`src/rtl/emissor_if.sv`:
```
// CPU/bus/snoop signal bundle of the emissor MSI controller.
// master = the emissor itself, slave = the CPU/bus/snoop environment driving it.
interface emissor_if #(
  parameter int unsigned INDEX_W = 2,
  parameter int unsigned TAG_W   = 4
);
  localparam int unsigned A = TAG_W + INDEX_W;

  logic         i_Cpu_Valid;
  logic         i_Cpu_Write;
  logic [A-1:0] i_Cpu_Addr;
  logic         o_Cpu_Ready;
  logic         o_Cpu_Hit;

  logic         o_Bus_Req;
  logic         i_Bus_Grant;
  logic         o_Bus_Valid;
  logic [1:0]   o_Operation;
  logic [A-1:0] o_Bus_Addr;

  logic         o_Writeback;
  logic [A-1:0] o_Wb_Addr;

  logic         i_Snoop_Valid;
  logic [1:0]   i_Snoop_Operation;
  logic [A-1:0] i_Snoop_Addr;
  logic         o_Flush;
  logic [A-1:0] o_Flush_Addr;

  modport master (
    input  i_Cpu_Valid, i_Cpu_Write, i_Cpu_Addr, i_Bus_Grant,
           i_Snoop_Valid, i_Snoop_Operation, i_Snoop_Addr,
    output o_Cpu_Ready, o_Cpu_Hit, o_Bus_Req, o_Bus_Valid, o_Operation,
           o_Bus_Addr, o_Writeback, o_Wb_Addr, o_Flush, o_Flush_Addr
  );

  modport slave (
    output i_Cpu_Valid, i_Cpu_Write, i_Cpu_Addr, i_Bus_Grant,
           i_Snoop_Valid, i_Snoop_Operation, i_Snoop_Addr,
    input  o_Cpu_Ready, o_Cpu_Hit, o_Bus_Req, o_Bus_Valid, o_Operation,
           o_Bus_Addr, o_Writeback, o_Wb_Addr, o_Flush, o_Flush_Addr
  );
endinterface

```
`src/rtl/emissor.sv`:
```
// Processor-side MSI controller: per-line tag/state of a direct-mapped cache,
// CPU requests turned into snooping-bus operations, snooped ops applied to own lines.
module emissor #(
  parameter int unsigned INDEX_W = 2,
  parameter int unsigned TAG_W   = 4
) (
  input logic       i_Clock,
  input logic       i_Reset_n,
  emissor_if.master bus
);
  localparam int unsigned A     = TAG_W + INDEX_W;
  localparam int unsigned LINES = 1 << INDEX_W;

  typedef enum logic [2:0] {IDLE, LOOKUP, WRITEBACK, BUS_REQ, BUS_ISSUE, DONE} state_t;
  typedef enum logic [1:0] {LS_I = 2'b00, LS_S = 2'b01, LS_M = 2'b10} line_t;
  typedef enum logic [1:0] {
    OP_READ_MISS  = 2'b00,
    OP_INVALIDATE = 2'b01,
    OP_WRITE_MISS = 2'b10,
    OP_NONE       = 2'b11
  } op_t;

  state_t             state, next_state;
  line_t              line_state [LINES];
  logic [TAG_W-1:0]   line_tag   [LINES];

  logic [TAG_W-1:0]   req_tag;
  logic [INDEX_W-1:0] req_idx;
  logic               req_write;
  op_t                pend_op, pend_op_next;
  logic               hit_q, hit_next;

  line_t              cur_state;
  logic [TAG_W-1:0]   cur_tag;
  logic               lk_hit;

  logic [INDEX_W-1:0] snp_idx;
  logic [TAG_W-1:0]   snp_tag;
  logic               snp_match, snp_kill, snp_down, snp_blocked, snp_apply;

  logic               cpu_ready_d, cpu_hit_d, bus_req_d, bus_valid_d;
  logic [1:0]         operation_d;
  logic [A-1:0]       bus_addr_d, wb_addr_d, flush_addr_d;
  logic               writeback_d, flush_d;

  assign cur_state = line_state[req_idx];
  assign cur_tag   = line_tag[req_idx];
  assign lk_hit    = (cur_state != LS_I) && (cur_tag == req_tag);

  assign snp_idx   = bus.i_Snoop_Addr[INDEX_W-1:0];
  assign snp_tag   = bus.i_Snoop_Addr[A-1:INDEX_W];
  assign snp_match = bus.i_Snoop_Valid && (bus.i_Snoop_Operation != OP_NONE) &&
                     (line_state[snp_idx] != LS_I) && (line_tag[snp_idx] == snp_tag);
  assign snp_kill  = snp_match && ((bus.i_Snoop_Operation == OP_INVALIDATE) ||
                                   (bus.i_Snoop_Operation == OP_WRITE_MISS));
  assign snp_down  = snp_match && (bus.i_Snoop_Operation == OP_READ_MISS) &&
                     (line_state[snp_idx] == LS_M);
  // Own writeback/fill of the same line overrides a concurrent snoop.
  assign snp_blocked = ((state == WRITEBACK) || (state == BUS_ISSUE)) && (snp_idx == req_idx);
  assign snp_apply   = snp_match && !snp_blocked;

  always_ff @(posedge i_Clock or negedge i_Reset_n) begin
    if (!i_Reset_n) begin
      state     <= IDLE;
      pend_op   <= OP_READ_MISS;
      hit_q     <= 1'b0;
      req_tag   <= '0;
      req_idx   <= '0;
      req_write <= 1'b0;
    end else begin
      state   <= next_state;
      pend_op <= pend_op_next;
      hit_q   <= hit_next;
      if (state == IDLE && bus.i_Cpu_Valid) begin
        req_tag   <= bus.i_Cpu_Addr[A-1:INDEX_W];
        req_idx   <= bus.i_Cpu_Addr[INDEX_W-1:0];
        req_write <= bus.i_Cpu_Write;
      end
    end
  end

  always_comb begin
    next_state   = state;
    pend_op_next = pend_op;
    hit_next     = hit_q;
    case (state)
      IDLE: if (bus.i_Cpu_Valid) next_state = LOOKUP;
      LOOKUP: begin
        hit_next = 1'b0;
        if (lk_hit && (!req_write || cur_state == LS_M)) begin
          next_state = DONE;
          hit_next   = 1'b1;
        end else if (lk_hit) begin
          next_state   = BUS_REQ;
          pend_op_next = OP_INVALIDATE;
        end else begin
          pend_op_next = req_write ? OP_WRITE_MISS : OP_READ_MISS;
          next_state   = (cur_state == LS_M) ? WRITEBACK : BUS_REQ;
        end
      end
      WRITEBACK: next_state = BUS_REQ;
      BUS_REQ:   if (bus.i_Bus_Grant) next_state = BUS_ISSUE;
      BUS_ISSUE: next_state = DONE;
      DONE:      next_state = IDLE;
      default:   next_state = IDLE;
    endcase
    // Losing the line before the INVALIDATE is issued (including a snoop racing
    // the LOOKUP edge) means we no longer hold a copy: fetch it with WRITE_MISS.
    if ((state == LOOKUP || state == BUS_REQ) && pend_op_next == OP_INVALIDATE &&
        snp_kill && snp_idx == req_idx)
      pend_op_next = OP_WRITE_MISS;
  end

  always_comb begin
    cpu_ready_d  = (next_state == DONE);
    cpu_hit_d    = (next_state == DONE) && hit_next;
    bus_req_d    = (next_state == BUS_REQ);
    bus_valid_d  = (next_state == BUS_ISSUE);
    operation_d  = '0;
    bus_addr_d   = '0;
    if (next_state == BUS_ISSUE) begin
      operation_d = pend_op_next;
      bus_addr_d  = {req_tag, req_idx};
    end
    writeback_d  = (next_state == WRITEBACK);
    wb_addr_d    = (next_state == WRITEBACK) ? {cur_tag, req_idx} : '0;
    flush_d      = snp_down && snp_apply;
    flush_addr_d = flush_d ? bus.i_Snoop_Addr : '0;
  end

  always_ff @(posedge i_Clock or negedge i_Reset_n) begin
    if (!i_Reset_n) begin
      bus.o_Cpu_Ready  <= 1'b0;
      bus.o_Cpu_Hit    <= 1'b0;
      bus.o_Bus_Req    <= 1'b0;
      bus.o_Bus_Valid  <= 1'b0;
      bus.o_Operation  <= '0;
      bus.o_Bus_Addr   <= '0;
      bus.o_Writeback  <= 1'b0;
      bus.o_Wb_Addr    <= '0;
      bus.o_Flush      <= 1'b0;
      bus.o_Flush_Addr <= '0;
    end else begin
      bus.o_Cpu_Ready  <= cpu_ready_d;
      bus.o_Cpu_Hit    <= cpu_hit_d;
      bus.o_Bus_Req    <= bus_req_d;
      bus.o_Bus_Valid  <= bus_valid_d;
      bus.o_Operation  <= operation_d;
      bus.o_Bus_Addr   <= bus_addr_d;
      bus.o_Writeback  <= writeback_d;
      bus.o_Wb_Addr    <= wb_addr_d;
      bus.o_Flush      <= flush_d;
      bus.o_Flush_Addr <= flush_addr_d;
    end
  end

  always_ff @(posedge i_Clock or negedge i_Reset_n) begin
    if (!i_Reset_n) begin
      for (int unsigned i = 0; i < LINES; i++) begin
        line_state[i] <= LS_I;
        line_tag[i]   <= '0;
      end
    end else begin
      if (snp_apply && snp_kill)
        line_state[snp_idx] <= LS_I;
      else if (snp_apply && snp_down)
        line_state[snp_idx] <= LS_S;
      if (state == WRITEBACK) begin
        line_state[req_idx] <= LS_I;
      end else if (state == BUS_ISSUE) begin
        line_tag[req_idx]   <= req_tag;
        line_state[req_idx] <= (pend_op == OP_READ_MISS) ? LS_S : LS_M;
      end
    end
  end
endmodule

```
`src/flat_wrapper.sv`:
```
// flat-port wrapper written by rule: the top's interface ports become plain ports
module emissor_flat 
#(
  parameter int unsigned INDEX_W = 2,
  parameter int unsigned TAG_W   = 4
)
  (i_Clock, i_Reset_n, bus_i_Cpu_Valid, bus_i_Cpu_Write, bus_i_Cpu_Addr, bus_i_Bus_Grant, bus_i_Snoop_Valid, bus_i_Snoop_Operation, bus_i_Snoop_Addr, bus_o_Cpu_Ready, bus_o_Cpu_Hit, bus_o_Bus_Req, bus_o_Bus_Valid, bus_o_Operation, bus_o_Bus_Addr, bus_o_Writeback, bus_o_Wb_Addr, bus_o_Flush, bus_o_Flush_Addr);
  emissor_if #(.INDEX_W(INDEX_W), .TAG_W(TAG_W)) bus_i ();
  input logic i_Clock;
  input logic i_Reset_n;
  input wire logic [$bits(bus_i.i_Cpu_Valid)-1:0] bus_i_Cpu_Valid;
  input wire logic [$bits(bus_i.i_Cpu_Write)-1:0] bus_i_Cpu_Write;
  input wire logic [$bits(bus_i.i_Cpu_Addr)-1:0] bus_i_Cpu_Addr;
  input wire logic [$bits(bus_i.i_Bus_Grant)-1:0] bus_i_Bus_Grant;
  input wire logic [$bits(bus_i.i_Snoop_Valid)-1:0] bus_i_Snoop_Valid;
  input wire logic [$bits(bus_i.i_Snoop_Operation)-1:0] bus_i_Snoop_Operation;
  input wire logic [$bits(bus_i.i_Snoop_Addr)-1:0] bus_i_Snoop_Addr;
  output wire logic [$bits(bus_i.o_Cpu_Ready)-1:0] bus_o_Cpu_Ready;
  output wire logic [$bits(bus_i.o_Cpu_Hit)-1:0] bus_o_Cpu_Hit;
  output wire logic [$bits(bus_i.o_Bus_Req)-1:0] bus_o_Bus_Req;
  output wire logic [$bits(bus_i.o_Bus_Valid)-1:0] bus_o_Bus_Valid;
  output wire logic [$bits(bus_i.o_Operation)-1:0] bus_o_Operation;
  output wire logic [$bits(bus_i.o_Bus_Addr)-1:0] bus_o_Bus_Addr;
  output wire logic [$bits(bus_i.o_Writeback)-1:0] bus_o_Writeback;
  output wire logic [$bits(bus_i.o_Wb_Addr)-1:0] bus_o_Wb_Addr;
  output wire logic [$bits(bus_i.o_Flush)-1:0] bus_o_Flush;
  output wire logic [$bits(bus_i.o_Flush_Addr)-1:0] bus_o_Flush_Addr;
  assign bus_i.i_Cpu_Valid = bus_i_Cpu_Valid;
  assign bus_i.i_Cpu_Write = bus_i_Cpu_Write;
  assign bus_i.i_Cpu_Addr = bus_i_Cpu_Addr;
  assign bus_i.i_Bus_Grant = bus_i_Bus_Grant;
  assign bus_i.i_Snoop_Valid = bus_i_Snoop_Valid;
  assign bus_i.i_Snoop_Operation = bus_i_Snoop_Operation;
  assign bus_i.i_Snoop_Addr = bus_i_Snoop_Addr;
  assign bus_o_Cpu_Ready = bus_i.o_Cpu_Ready;
  assign bus_o_Cpu_Hit = bus_i.o_Cpu_Hit;
  assign bus_o_Bus_Req = bus_i.o_Bus_Req;
  assign bus_o_Bus_Valid = bus_i.o_Bus_Valid;
  assign bus_o_Operation = bus_i.o_Operation;
  assign bus_o_Bus_Addr = bus_i.o_Bus_Addr;
  assign bus_o_Writeback = bus_i.o_Writeback;
  assign bus_o_Wb_Addr = bus_i.o_Wb_Addr;
  assign bus_o_Flush = bus_i.o_Flush;
  assign bus_o_Flush_Addr = bus_i.o_Flush_Addr;
  emissor #(.INDEX_W(INDEX_W), .TAG_W(TAG_W)) u_core (.i_Clock(i_Clock), .i_Reset_n(i_Reset_n), .bus(bus_i));
endmodule
```
`config.mk`:
```
export PLATFORM = asap7
export DESIGN_NAME = emissor_flat
export DESIGN_NICKNAME = d
export VERILOG_FILES = /design/src/rtl/emissor_if.sv /design/src/rtl/emissor.sv /design/src/flat_wrapper.sv
export SDC_FILE = /design/constraint.sdc
export NUM_CORES = 1
export LEC_CHECK = 0
export ABC_CLOCK_PERIOD_IN_PS = 310
export BUFFER_PORTS_ARGS = -buffer_cell BUFx3_ASAP7_75t_R
export CAP_MARGIN = 20
export CORE_AREA = 2.5 2.5 12.7 12.9
export CORNER = TC
export DETAILED_ROUTE_END_ITERATION = 16
export DIE_AREA = 0 0 15.2 15.4
export MAX_ROUTING_LAYER = M5
export PLACE_DENSITY = 0.85
export SYNTH_ARGS = -nofsm -noshare
export SYNTH_HDL_FRONTEND = slang
export SYNTH_SLANG_ARGS = --single-unit
```
`constraint.sdc`:
```
# times in ps, capacitances in fF
create_clock -name i_Clock -period 310 [get_ports i_Clock]
set_input_delay 31 -clock i_Clock [delete_from_list [all_inputs] [get_ports i_Clock]]
set_output_delay 31 -clock i_Clock [all_outputs]
set_load 3 [all_outputs]
```
==> results of run 1 <==
[repair_timing]
item                                    CTS  global route
setup buffers                             4             1
resized for setup                        10             9
cloned                                    3             0
endpoints found under the setup margin   32            33
hold buffers                             22             2
endpoints found under the hold margin    24             2
pin swaps                                15            19
[critical path: stages, from the launching register on]
cell         delay [ps]
DFFASRHQNx1          76
BUFx6f               29
BUFx12f              19
NAND2x1               9
OA211x2              40
OR4x1                44
OA21x2               21
AND4x2               19
OA21x2               26
OR2x6                35
AOI21x1              16
[power by group]
group	total, W	switching (W)	internal (W)
clock	0.000179	0.0000862	0.0000923
combinational	0.000868	0.000420	0.000449
sequential	0.000372	0.0000618	0.000310
[layout make-up]
class,instances,area [um2]
clock buffer,15,1.66
clock inverter,1,0.0729
fill,485,29.5
inverter,60,2.70
multi-input combinational,242,26.1
sequential,63,23.9
tap,74,2.16
tie,63,2.76
timing repair buffer,141,12.6
[placed cells by master (no fill, tap or decap), drive strengths merged]
cell | synthesis | routed
AO31 | 1 | 1
OR4 | 3 | 3
AOI21 | 15 | 15
TIEHI | 1 | 63
AND2 | 28 | 28
AOI211 | 1 | 1
XOR2 | 8 | 8
NOR2 | 31 | 31
OA21 | 15 | 15
NAND3 | 5 | 5
OR3 | 7 | 7
AO211 | 2 | 2
AO32 | 7 | 7
OA211 | 18 | 18
XNOR2 | 3 | 3
OAI21 | 3 | 3
DFFASRHQN | 63 | 63
NAND2 | 37 | 37
AND4 | 3 | 3
AO21 | 24 | 24
BUF | 23 | 156
OR2 | 4 | 4
AND5 | 1 | 1
AND3 | 19 | 19
AOI22 | 3 | 3
OAI22 | 4 | 4
INV | 60 | 61
[registers in the layout, indices dropped and copies added (netlist names), 2 cells and up]
signal / cells
u_core.state: 3
u_core.line_state: 8
u_core.bus.o_Wb_Addr: 6
u_core.line_tag: 16
u_core.pend_op: 2
u_core.req_idx: 2
u_core.bus.o_Operation: 2
u_core.bus.o_Flush_Addr: 6
u_core.bus.o_Bus_Addr: 6
u_core.req_tag: 4
[through the flow]
step | utilization | worst slack (ps)
finish | 0.709 | -50.8
global route | 0.709 | -56.8
CTS | 0.702 | -42.5
detailed placement | 0.659 | -56.8
global placement | 0.659 | -50.4
floorplan | - | -42.6
[worst paths after layout]
| check | end | slack, ps | cells after the start |
|---|---|---|---|
| max | u_core.bus.o_Wb_Addr[2] | -51 | 10 |
| max in group asynchronous | u_core.line_tag[3] | 246 | 2 |
| max reg2reg | u_core.bus.o_Wb_Addr[2] | -51 | 10 |
| min | u_core.bus.o_Flush_Addr[0] | 5 | 2 |
| min in group i_Clock | u_core.state[1] | 8 | 4 |
| min reg2reg | u_core.bus.o_Cpu_Hit | 55 | 1 |
[cell families (layout without fill, tap and decap cells)]
family | count (synthesis) | count (layout)
AND/OR/NAND/NOR | 138 | 138
AO/OA/AOI/OAI | 93 | 93
buffers and inverters | 83 | 217
flip-flops | 63 | 63
XOR/XNOR | 11 | 11
other | 1 | 63
[metal layers]
metal	track usage	routed length, um	up-vias	part of all wire
M5	0.0213	46	0	0.037
M6	-	0	0	0
M1	-	-	1587	-
M4	0.0210	130	43	0.11
M3	0.144	683	294	0.55
M2	0.122	378	2283	0.31
M7	-	0	-	0
==> tab_implementation.tex, run 1 <==
\begin{tabular}{lr}
\hline
Metric & Value \\
\hline
\multicolumn{2}{l}{\textbf{Worst setup path}} \\
\quad Signal arrival time at the worst endpoint & 405 ps \\
\quad Launching element of the worst setup path & u\_core.req\_idx[0] \\
\quad Reg-to-Reg Start & u\_core.req\_idx[0] \\
\quad Setup CP Type & reg2reg \\
\quad Crit path capture type & register \\
\quad Crit path required time & 354 ps \\
\quad Kind of launch point of the worst setup path & register \\
\quad Top fanout value on the critical path & 7 \\
\multicolumn{2}{l}{\textbf{Finish}} \\
\quad Non-Filler Instances & 659 \\
\quad Number of inserted diodes & 0 \\
\quad Nets@finish & 600 \\
\quad Fraction of final layout cells sized beyond drive strength 1 & 0.431 \\
\quad Layout overhead on the synthesized area & 31.8\% \\
\quad Final std cell area, no fill & 71.9 um2 \\
\multicolumn{2}{l}{\textbf{Clock tree}} \\
\quad CTS max path bufs & 2 \\
\quad Clock transition time at the flip-flop clock pins of the worst setup and hold paths & 33 ps \\
\quad CTS tree & built \\
\quad Clock insertion delay at the later pin of the skew report & 64 ps \\
\quad Clk Tree Root Cell & BUFx2 \\
\quad Max H-tree Level & 3 \\
\quad Number of buffers created by CTS & 9 \\
\quad Number of clock sinks seen by CTS & 63 \\
\multicolumn{2}{l}{\textbf{STA}} \\
\quad Final worst slack & -50.8 ps \\
\quad Final-report setup violation count & 32 \\
\quad Aggregate negative setup slack & -1159 ps \\
\quad Final hold vios & 0 \\
\quad Final worst path period share & 1.16 \\
\quad Fin Hold WS & 5.50 ps \\
\quad Max Transition Viols Final & 0 \\
\quad Transition at the pin with the smallest max-transition slack & 207 ps \\
\quad Setup repair after global routing missed its margin & yes \\
\quad Final min period & 361 ps \\
\quad Worst Skew & 6.19 ps \\
\quad Max-Slew Margin vs Limit & 0.354 \\
\quad Highest Clock Rate & 2770 MHz \\
\multicolumn{2}{l}{\textbf{Logic synthesis}} \\
\quad Proportion of netlist area held by the largest area contributor & 0.438 \\
\quad Basic-gate share of the synthesized area counting and, or, nand and nor cells & 0.243 \\
\quad Count of distinct cell types in the synthesized netlist & 33 \\
\quad Fraction of registers with async set/reset & 1.00 \\
\quad Area contributors post-synth & DFFASRHQNx1 (44\%), NAND2x1 (5.9\%), INVx1 (4.6\%) \\
\quad Commonest cells in the netlist & DFFASRHQNx1 (63), INVx1 (57), NAND2x1 (37) \\
\quad Count leader, synth & DFFASRHQNx1 \\
\quad \#FFs+latches synth & 63 \\
\quad Cell type contributing the most total cell area after synthesis & DFFASRHQNx1 \\
\quad Compound-Gate Fraction of Synth Area & 0.193 \\
\quad Adder-cell share of the synthesized area & 0 \\
\quad Area share of xor/xnor cells in the synthesized design & 0.0323 \\
\quad Average footprint of a synthesized cell & 0.140 um2 \\
\quad Gate Count Post-Synth & 389 \\
\quad Flip-flop cell with the highest count after synthesis & DFFASRHQNx1 \\
\quad Synth Warn \# & 1 \\
\quad Largest family of logic cells by synthesized area & simple AND/OR/NAND/NOR gates \\
\quad Post-synthesis sequential area ratio & 0.438 \\
\quad Netlist Area Pre-Place & 54.6 um2 \\
\multicolumn{2}{l}{\textbf{Global routing}} \\
\quad Wire length of the first global-routing pass & 1970 um \\
\quad GRT Util Overall & 0.0833 \\
\quad Total grt overflow & 0 \\
\quad Vias in the first global route & 4064 \\
\quad Pin count of the biggest net entering global routing & 64 \\
\multicolumn{2}{l}{\textbf{Floorplanning}} \\
\quad Number of placement rows & 37 \\
\quad Core region area & 101 um2 \\
\quad Number of primary I/O pins & 46 \\
\quad Die X & 15.2 um \\
\quad Y dimension of the die & 15.4 um \\
\quad DIE AREA & 234 um2 \\
\quad Initial Util & 0.538 \\
\multicolumn{2}{l}{\textbf{Outcome}} \\
\quad Status & finished with violations \\
\quad Violations in the final reports & setup timing \\
\multicolumn{2}{l}{\textbf{Place}} \\
\quad Port-buffer cells & 45 \\
\quad Final weighted congestion in routability-driven placement & 0.684 \\
\quad Post-DP HPWL & 937 um \\
\quad Placement Cell Area & 66.8 um2 \\
\quad Number of placed instances, taps included & 611 \\
\multicolumn{2}{l}{\textbf{Detailed routing}} \\
\quad Post-detailed-route wirelength per cell & 1.88 um \\
\quad Number of design-rule violations left by the first detailed-router iteration & 112 \\
\quad Total number of vias & 4207 \\
\quad Count of antenna-violating nets left after detailed routing & 0 \\
\quad Number of search-and-repair iterations in the first detailed-routing pass & 4 \\
\quad Final Routed Wirelength & 1240 um \\
\quad Routed via count divided by cell count & 6.38 \\
\quad DRC violations left & 0 \\
\multicolumn{2}{l}{\textbf{Min path}} \\
\quad Tightest Hold Check Type & in2async \\
\multicolumn{2}{l}{\textbf{Job}} \\
\quad Maximum Capacitance Violations & 0 \\
\multicolumn{2}{l}{\textbf{Power and ir drop}} \\
\quad Total power after layout & 0.00142 W \\
\quad Power Density & 19700 nW/um2 \\
\quad Max VDD drop & 6820 uV \\
\quad Static Leak & 55.6 nW \\
\hline
\end{tabular}
Note: power is estimated with default switching activity, not from simulation.
==> run 2: changes to the inputs <==
Settings changed: BUFFER_PORTS_ARGS -buffer_cell BUFx3_ASAP7_75t_R to -buffer_cell BUFx4_ASAP7_75t_R, MAX_ROUTING_LAYER M5 to not set.
==> run 2 against run 1 <==
Against the previous run:
- the flow still finishes with violations (setup timing)
- clock power about the same
- non-clock buffer count decreased by 3
- critical path depth rose by 1
- sequential cell count unchanged
- clock skew up 0.20 ps
- clock-buffer cell count fell by 2
- global-route usage is 2.2 points lower
- wire length shrank 3.6%
- critical endpoint is now u_core.bus.o_Wb_Addr[0]
- largest cell class unchanged
- largest power group unchanged
==> tab_implementation.tex, run 2 (synthesis results as in run 1) <==
\begin{tabular}{lr}
\hline
Metric & Value \\
\hline
\multicolumn{2}{l}{\textbf{Outcome}} \\
\quad Status & finished with violations \\
\quad Violations in the final reports & setup timing \\
\multicolumn{2}{l}{\textbf{STA}} \\
\quad Final worst slack & -56.8 ps \\
\quad Final worst path period share & 1.18 \\
\quad Final hold vios & 0 \\
\quad Max-Slew Margin vs Limit & 0.361 \\
\quad Final-report setup violation count & 32 \\
\quad Transition at the pin with the smallest max-transition slack & 204 ps \\
\quad Setup repair after global routing missed its margin & yes \\
\quad Worst Skew & 6.39 ps \\
\quad Max Transition Viols Final & 0 \\
\quad Final min period & 367 ps \\
\quad Highest Clock Rate & 2730 MHz \\
\multicolumn{2}{l}{\textbf{Worst setup path}} \\
\quad Kind of launch point of the worst setup path & register \\
\quad Standard cell with the maximum stage delay on the critical path & DFFASRHQNx1 \\
\quad Cell type group with the largest total delay on the critical path & simple AND/OR/NAND/NOR gates \\
\quad Largest incremental delay on the critical path & 76 ps \\
\quad Signal arrival time at the worst endpoint & 415 ps \\
\quad Worst r2r path cells & 11 \\
\quad Total number of cells along the worst setup path & 11 \\
\quad Crit path capture type & register \\
\quad Crit path required time & 358 ps \\
\quad Setup CP Type & reg2reg \\
\quad Buf/Inv on CP & 3 \\
\quad Top fanout value on the critical path & 8 \\
\quad CP Cell Sequence & BUFx6f, BUFx12f, NAND2x2, OA211x2, OR4x1, OA21x2, AND4x2, OA21x2, OR2x2, BUFx6f, NOR2x2 \\
\multicolumn{2}{l}{\textbf{Floorplanning}} \\
\quad Core region area & 101 um2 \\
\quad Y dimension of the die & 15.4 um \\
\quad Number of placement rows & 37 \\
\quad Initial Util & 0.538 \\
\quad Die X & 15.2 um \\
\quad Number of primary I/O pins & 46 \\
\quad DIE AREA & 234 um2 \\
\multicolumn{2}{l}{\textbf{Detailed routing}} \\
\quad Number of design-rule violations left by the first detailed-router iteration & 112 \\
\quad Sum of routed wire segments on M2 & 366 um \\
\quad Count of antenna-violating nets left after detailed routing & 0 \\
\quad Post-detailed-route wirelength per cell & 1.82 um \\
\quad DRC violations left & 0 \\
\quad Total number of vias & 4158 \\
\quad Sum of M4 wire segment lengths after detailed routing & 131 um \\
\quad Routed via count divided by cell count & 6.34 \\
\quad Number of search-and-repair iterations in the first detailed-routing pass & 4 \\
\quad Final Routed Wirelength & 1190 um \\
\quad M3 Wirelength & 642 um \\
\multicolumn{2}{l}{\textbf{Finish}} \\
\quad Flip-flop count of the largest register after layout & 16 \\
\quad Final core utilization & 0.715 \\
\quad Fraction of final layout cells sized beyond drive strength 1 & 0.433 \\
\quad Non-Filler Instances & 656 \\
\quad Biggest registers after layout & u\_core.line\_tag: 16 flops, u\_core.line\_state: 8 flops \\
\quad Most frequent cells in the layout & BUFx3 (63), DFFASRHQNx1 (63), TIEHIx1 (63), INVx1 (55), BUFx4 (45) \\
\quad Layout overhead on the synthesized area & 32.9\% \\
\quad Number of inserted diodes & 0 \\
\quad Nets@finish & 597 \\
\quad Register with the highest flop count & u\_core.line\_tag \\
\multicolumn{2}{l}{\textbf{Clock tree}} \\
\quad Number of clock sinks seen by CTS & 63 \\
\quad Clk Tree Root Cell & BUFx2 \\
\quad Clock insertion delay at the later pin of the skew report & 66 ps \\
\quad Max H-tree Level & 3 \\
\quad Number of buffers created by CTS & 9 \\
\quad CTS max path bufs & 2 \\
\quad Clock transition time at the flip-flop clock pins of the worst setup and hold paths & 35 ps \\
\quad CTS tree & built \\
\multicolumn{2}{l}{\textbf{Job}} \\
\quad Maximum Capacitance Violations & 0 \\
\multicolumn{2}{l}{\textbf{Place}} \\
\quad Number of placed instances, taps included & 611 \\
\quad Setup Slack @ Placement & -47.2 ps \\
\quad Post-DP HPWL & 913 um \\
\quad Port-buffer cells & 45 \\
\quad Final weighted congestion in routability-driven placement & 0.595 \\
\multicolumn{2}{l}{\textbf{Power and ir drop}} \\
\quad Max VDD drop & 7200 uV \\
\quad Total power after layout & 0.00142 W \\
\quad Power Density & 19600 nW/um2 \\
\quad Static Leak & 56.4 nW \\
\multicolumn{2}{l}{\textbf{Global routing}} \\
\quad Pin count of the biggest net entering global routing & 64 \\
\quad Vias in the first global route & 3899 \\
\quad GRT Util Overall & 0.0612 \\
\quad Total grt overflow & 0 \\
\quad Wire length of the first global-routing pass & 1860 um \\
\multicolumn{2}{l}{\textbf{Min path}} \\
\quad Tightest Hold Check Type & in2async \\
\hline
\end{tabular}
[run 2: tightest hold or removal path, cell delays in order]
cell and delay, ps:
BUFx2 13, BUFx2 15, BUFx4 51
[run 2: final timing paths]
| kind | from | to | slack, ps |
|---|---|---|---|
| worst min register to register | u_core.hit_q | u_core.bus.o_Cpu_Hit | 56 |
| min in group i_Clock | bus_i_Snoop_Addr[4] | u_core.bus.o_Flush_Addr[4] | 7 |
| worst min-delay path | i_Reset_n | u_core.bus.o_Flush_Addr[1] | 5 |
| worst max register to register | u_core.req_idx[0] | u_core.bus.o_Wb_Addr[0] | -57 |
| worst max-delay path | u_core.req_idx[0] | u_core.bus.o_Wb_Addr[0] | -57 |
| max in group asynchronous | i_Reset_n | u_core.line_state[5] | 235 |
[run 2: metal layers]
| metal | up-vias | part of all wire | track usage |
|---|---|---|---|
| M7 | - | 0 | 0 |
| M6 | 0 | 0 | 0 |
| M5 | 2 | 0.044 | 0.0247 |
| M4 | 49 | 0.11 | 0.0197 |
| M3 | 325 | 0.54 | 0.131 |
| M2 | 2201 | 0.31 | 0.121 |
| M1 | 1581 | - | - |
[run 2: layout make-up]
type | instances | area (um2)
clock inverters | 3 | 0.233
multi-input cells | 242 | 26.3
repair buffers | 138 | 13.0
clock buffers | 13 | 1.47
fillers | 464 | 28.9
flip-flops and latches | 63 | 23.9
well taps | 74 | 2.16
tie cells | 63 | 2.76
inverters | 60 | 2.70
[run 2: through the flow]
| step | hold WS [ps] | TNS [ps] | instance area (um2) |
|---|---|---|---|
| floorplan | 9.84 | -608 | 57.3 |
| global placement | 61.2 | -893 | 67.6 |
| detailed placement | 61.7 | -1045 | 67.6 |
| CTS | 1.47 | -1022 | 71.0 |
| global route | 0.268 | -1443 | 72.5 |
| finish | 5.09 | -1251 | 72.5 |
[run 2: what timing repair did]
item / 4_1_cts / 5_1_grt
setup buffers: 6 / 2
pin swaps: 14 / 11
gates cloned: 0 / 0
hold buffers: 12 / 10
hold endpoints to repair: 74 / 10
setup endpoints to repair: 31 / 33
resized for setup: 8 / 12
[run 2: power breakdown]
| group | switching (W) | internal, W |
|---|---|---|
| Sequential | 0.0000629 | 0.000310 |
| Combinational | 0.000415 | 0.000459 |
| Clock | 0.0000895 | 0.0000868 |
| Total | 0.000567 | 0.000855 |
==> run 3: changes to the inputs <==
Settings changed: BUFFER_PORTS_ARGS -buffer_cell BUFx4_ASAP7_75t_R to not set, CORE_AREA 2.5 2.5 12.7 12.9 to 2.5 2.5 12.4 12.6, DIE_AREA 0 0 15.2 15.4 to 0 0 14.9 15.1, DONT_BUFFER_PORTS set to 1, PLACE_DENSITY 0.85 to 0.84.
==> run 3 against run 2 <==
Against the previous run:
- the run still ends with setup timing unresolved
- hold slack improved by 0.84 ps
- combinational power fell by 3.4%
- via count fell by 3.0%
- fmax rose by 1.5%
- clock-buffer cell count fell by 1
- clock power fell by 9%
- die area fell by 3.9%
- cell count fell by 4.7%
- setup slack improved by 5.3 ps
- critical path type unchanged
==> tab_implementation.tex, run 3 (synthesis results as in run 1) <==
\begin{tabular}{lr}
\hline
Metric & Value \\
\hline
\multicolumn{2}{l}{\textbf{Outcome}} \\
\quad Status & finished with violations \\
\quad Violations in the final reports & setup timing \\
\multicolumn{2}{l}{\textbf{STA}} \\
\quad Final hold vios & 0 \\
\quad Aggregate negative setup slack & -1161 ps \\
\quad Final-report setup violation count & 32 \\
\quad Setup repair after global routing missed its margin & yes \\
\quad Worst Skew & 6.84 ps \\
\quad Max Transition Viols Final & 0 \\
\quad Fin Hold WS & 5.93 ps \\
\quad Highest Clock Rate & 2770 MHz \\
\quad Final worst path period share & 1.17 \\
\quad Transition at the pin with the smallest max-transition slack & 127 ps \\
\quad Max-Slew Margin vs Limit & 0.603 \\
\quad Final min period & 362 ps \\
\quad Final worst slack & -51.5 ps \\
\multicolumn{2}{l}{\textbf{Clock tree}} \\
\quad Clk Tree Root Cell & BUFx2 \\
\quad Clock insertion delay at the later pin of the skew report & 64 ps \\
\quad Max H-tree Level & 3 \\
\quad Number of clock sinks seen by CTS & 63 \\
\quad Clock transition time at the flip-flop clock pins of the worst setup and hold paths & 36 ps \\
\quad Number of buffers created by CTS & 9 \\
\quad CTS tree & built \\
\quad CTS max path bufs & 2 \\
\multicolumn{2}{l}{\textbf{Detailed routing}} \\
\quad M3 Wirelength & 633 um \\
\quad Routed via count divided by cell count & 6.45 \\
\quad Post-detailed-route wirelength per cell & 1.91 um \\
\quad Count of antenna-violating nets left after detailed routing & 0 \\
\quad Number of design-rule violations left by the first detailed-router iteration & 107 \\
\quad Total number of vias & 4034 \\
\quad Final Routed Wirelength & 1200 um \\
\quad Sum of M4 wire segment lengths after detailed routing & 134 um \\
\quad DRC violations left & 0 \\
\quad Sum of routed wire segments on M2 & 383 um \\
\quad Number of search-and-repair iterations in the first detailed-routing pass & 4 \\
\multicolumn{2}{l}{\textbf{Power and ir drop}} \\
\quad Static Leak & 48.3 nW \\
\quad Total power after layout & 0.00137 W \\
\quad Max VDD drop & 7900 uV \\
\quad Power Density & 20100 nW/um2 \\
\quad Cell-internal power & 0.000817 W \\
\quad Proportion of power drawn by flip-flops and latches & 0.269 \\
\quad Clock network power share & 0.117 \\
\quad Comb power frac & 0.614 \\
\quad Proportion of total power due to net switching & 0.405 \\
\quad Sw Pwr & 0.000556 W \\
\multicolumn{2}{l}{\textbf{Floorplanning}} \\
\quad Number of placement rows & 36 \\
\quad Number of primary I/O pins & 46 \\
\quad Initial Util & 0.571 \\
\quad Die X & 14.9 um \\
\quad Y dimension of the die & 15.1 um \\
\quad DIE AREA & 225 um2 \\
\quad Core region area & 95.5 um2 \\
\multicolumn{2}{l}{\textbf{Global routing}} \\
\quad GRT Util Overall & 0.0649 \\
\quad Total grt overflow & 0 \\
\quad Pin count of the biggest net entering global routing & 64 \\
\quad Vias in the first global route & 3732 \\
\quad Wire length of the first global-routing pass & 1900 um \\
\multicolumn{2}{l}{\textbf{Worst setup path}} \\
\quad R2R Setup Slk & -52 ps \\
\quad Reg-to-reg critical path endpoint & u\_core.bus.o\_Wb\_Addr[1] \\
\quad Signal arrival time at the worst endpoint & 409 ps \\
\quad Worst r2r path cells & 10 \\
\quad Setup CP Type & reg2reg \\
\quad Crit path capture type & register \\
\quad Launching element of the worst setup path & u\_core.req\_idx[0] \\
\quad Kind of launch point of the worst setup path & register \\
\quad Timing endpoint of the critical path & u\_core.bus.o\_Wb\_Addr[1] \\
\quad Crit path required time & 357 ps \\
\quad Reg-to-Reg Start & u\_core.req\_idx[0] \\
\quad Top fanout value on the critical path & 13 \\
\multicolumn{2}{l}{\textbf{Place}} \\
\quad Post-DP HPWL & 903 um \\
\quad Port-buffer cells & 0 \\
\quad Final weighted congestion in routability-driven placement & 0.607 \\
\quad Number of placed instances, taps included & 565 \\
\multicolumn{2}{l}{\textbf{Finish}} \\
\quad Fill cell count & 412 \\
\quad Flip-flop count of the largest register after layout & 16 \\
\quad Nets@finish & 568 \\
\quad Register with the highest flop count & u\_core.line\_tag \\
\quad Fraction of final layout cells sized beyond drive strength 1 & 0.392 \\
\quad Biggest registers after layout & u\_core.line\_tag: 16 flops, u\_core.line\_state: 8 flops \\
\quad Layout overhead on the synthesized area & 24.9\% \\
\quad Area occupied by multi-input gates & 25.7 um2 \\
\quad Non-Filler Instances & 625 \\
\quad Sequential cell area & 23.9 um2 \\
\quad Most frequent cells in the layout & DFFASRHQNx1 (63), TIEHIx1 (63), BUFx3 (60), INVx1 (57), BUFx2 (49) \\
\quad Number of inserted diodes & 0 \\
\multicolumn{2}{l}{\textbf{Min path}} \\
\quad Tightest Hold Check Type & in2reg \\
\multicolumn{2}{l}{\textbf{Job}} \\
\quad Maximum Capacitance Violations & 0 \\
\hline
\end{tabular}
## run 3: changes by cell type in the layout (fill, tap and decap cells not counted), moves of 3 or more
| cell | delta |
|---|---|
| AND2x2 | +6 |
| BUFx10 | -3 |
| NAND2x2 | -3 |
| BUFx8 | +4 |
| BUFx2 | +18 |
| AND2x4 | -6 |
| NAND2x1 | +3 |
| BUFx4 | -45 |
| BUFx3 | -3 |
## run 3: worst min path at each step
stage | start | end | depth (start not counted)
after floorplan | i_Reset_n | u_core.bus.o_Bus_Addr[0] | 0
after global placement | i_Reset_n | u_core.bus.o_Flush_Addr[0] | 0
after detailed placement | i_Reset_n | u_core.bus.o_Flush_Addr[0] | 0
after CTS | bus_i_Cpu_Valid | u_core.state[0] | 2
after global routing | bus_i_Cpu_Addr[5] | u_core.req_tag[3] | 5
final | bus_i_Bus_Grant | u_core.state[1] | 4
## run 3: power by group through the flow
stage               combinational [W]  clock [W]  sequential, W
finish                       0.000844   0.000160       0.000369
global route                 0.000878   0.000169       0.000374
CTS                          0.000832   0.000160       0.000369
detailed placement           0.000798          0       0.000376
global placement             0.000788          0       0.000374
floorplan                    0.000601          0       0.000371
## run 3: critical path, cell delays in order, from the launching register on
cell and delay (ps):
DFFASRHQNx1 69, BUFx6f 28, NAND2x1 10, OA211x2 41, OR3x1 30, OA211x2 40, AO31x2 23, AO32x1 34
OR2x2 33, BUFx6f 24, NOR2x2 9
## run 3: per-stage QoR
step                      setup slack [ps]  area [um2]   util
after floorplan                      -42.6        57.3      -
after global placement               -35.4        63.0  0.659
after detailed placement             -41.1        63.0  0.659
after CTS                            -47.9        67.8  0.709
after global routing                 -56.8        68.2  0.714
final                                -51.5        68.2  0.714
## run 3: timing repair
item,in CTS,in global routing
setup buffers,1,1
pin swaps,0,1
setup endpoints to repair,32,32
hold buffers,40,2
endpoints found under the hold margin,86,5
## run 3: cell type report
type / count / area share
clock buffers: 12 / 0.0178
clock inverters: 4 / 0.00470
well taps: 72 / 0.0308
multi-input cells: 242 / 0.377
flip-flops and latches: 63 / 0.350
tie cells: 63 / 0.0404
repair buffers: 109 / 0.140
inverters: 60 / 0.0391
## run 3: metal layers
layer	vias up	GRT usage
M7	-	0
M1	1523	-
M4	42	0.0208
M2	2174	0.133
M5	2	0.0178
M6	0	0
M3	293	0.141
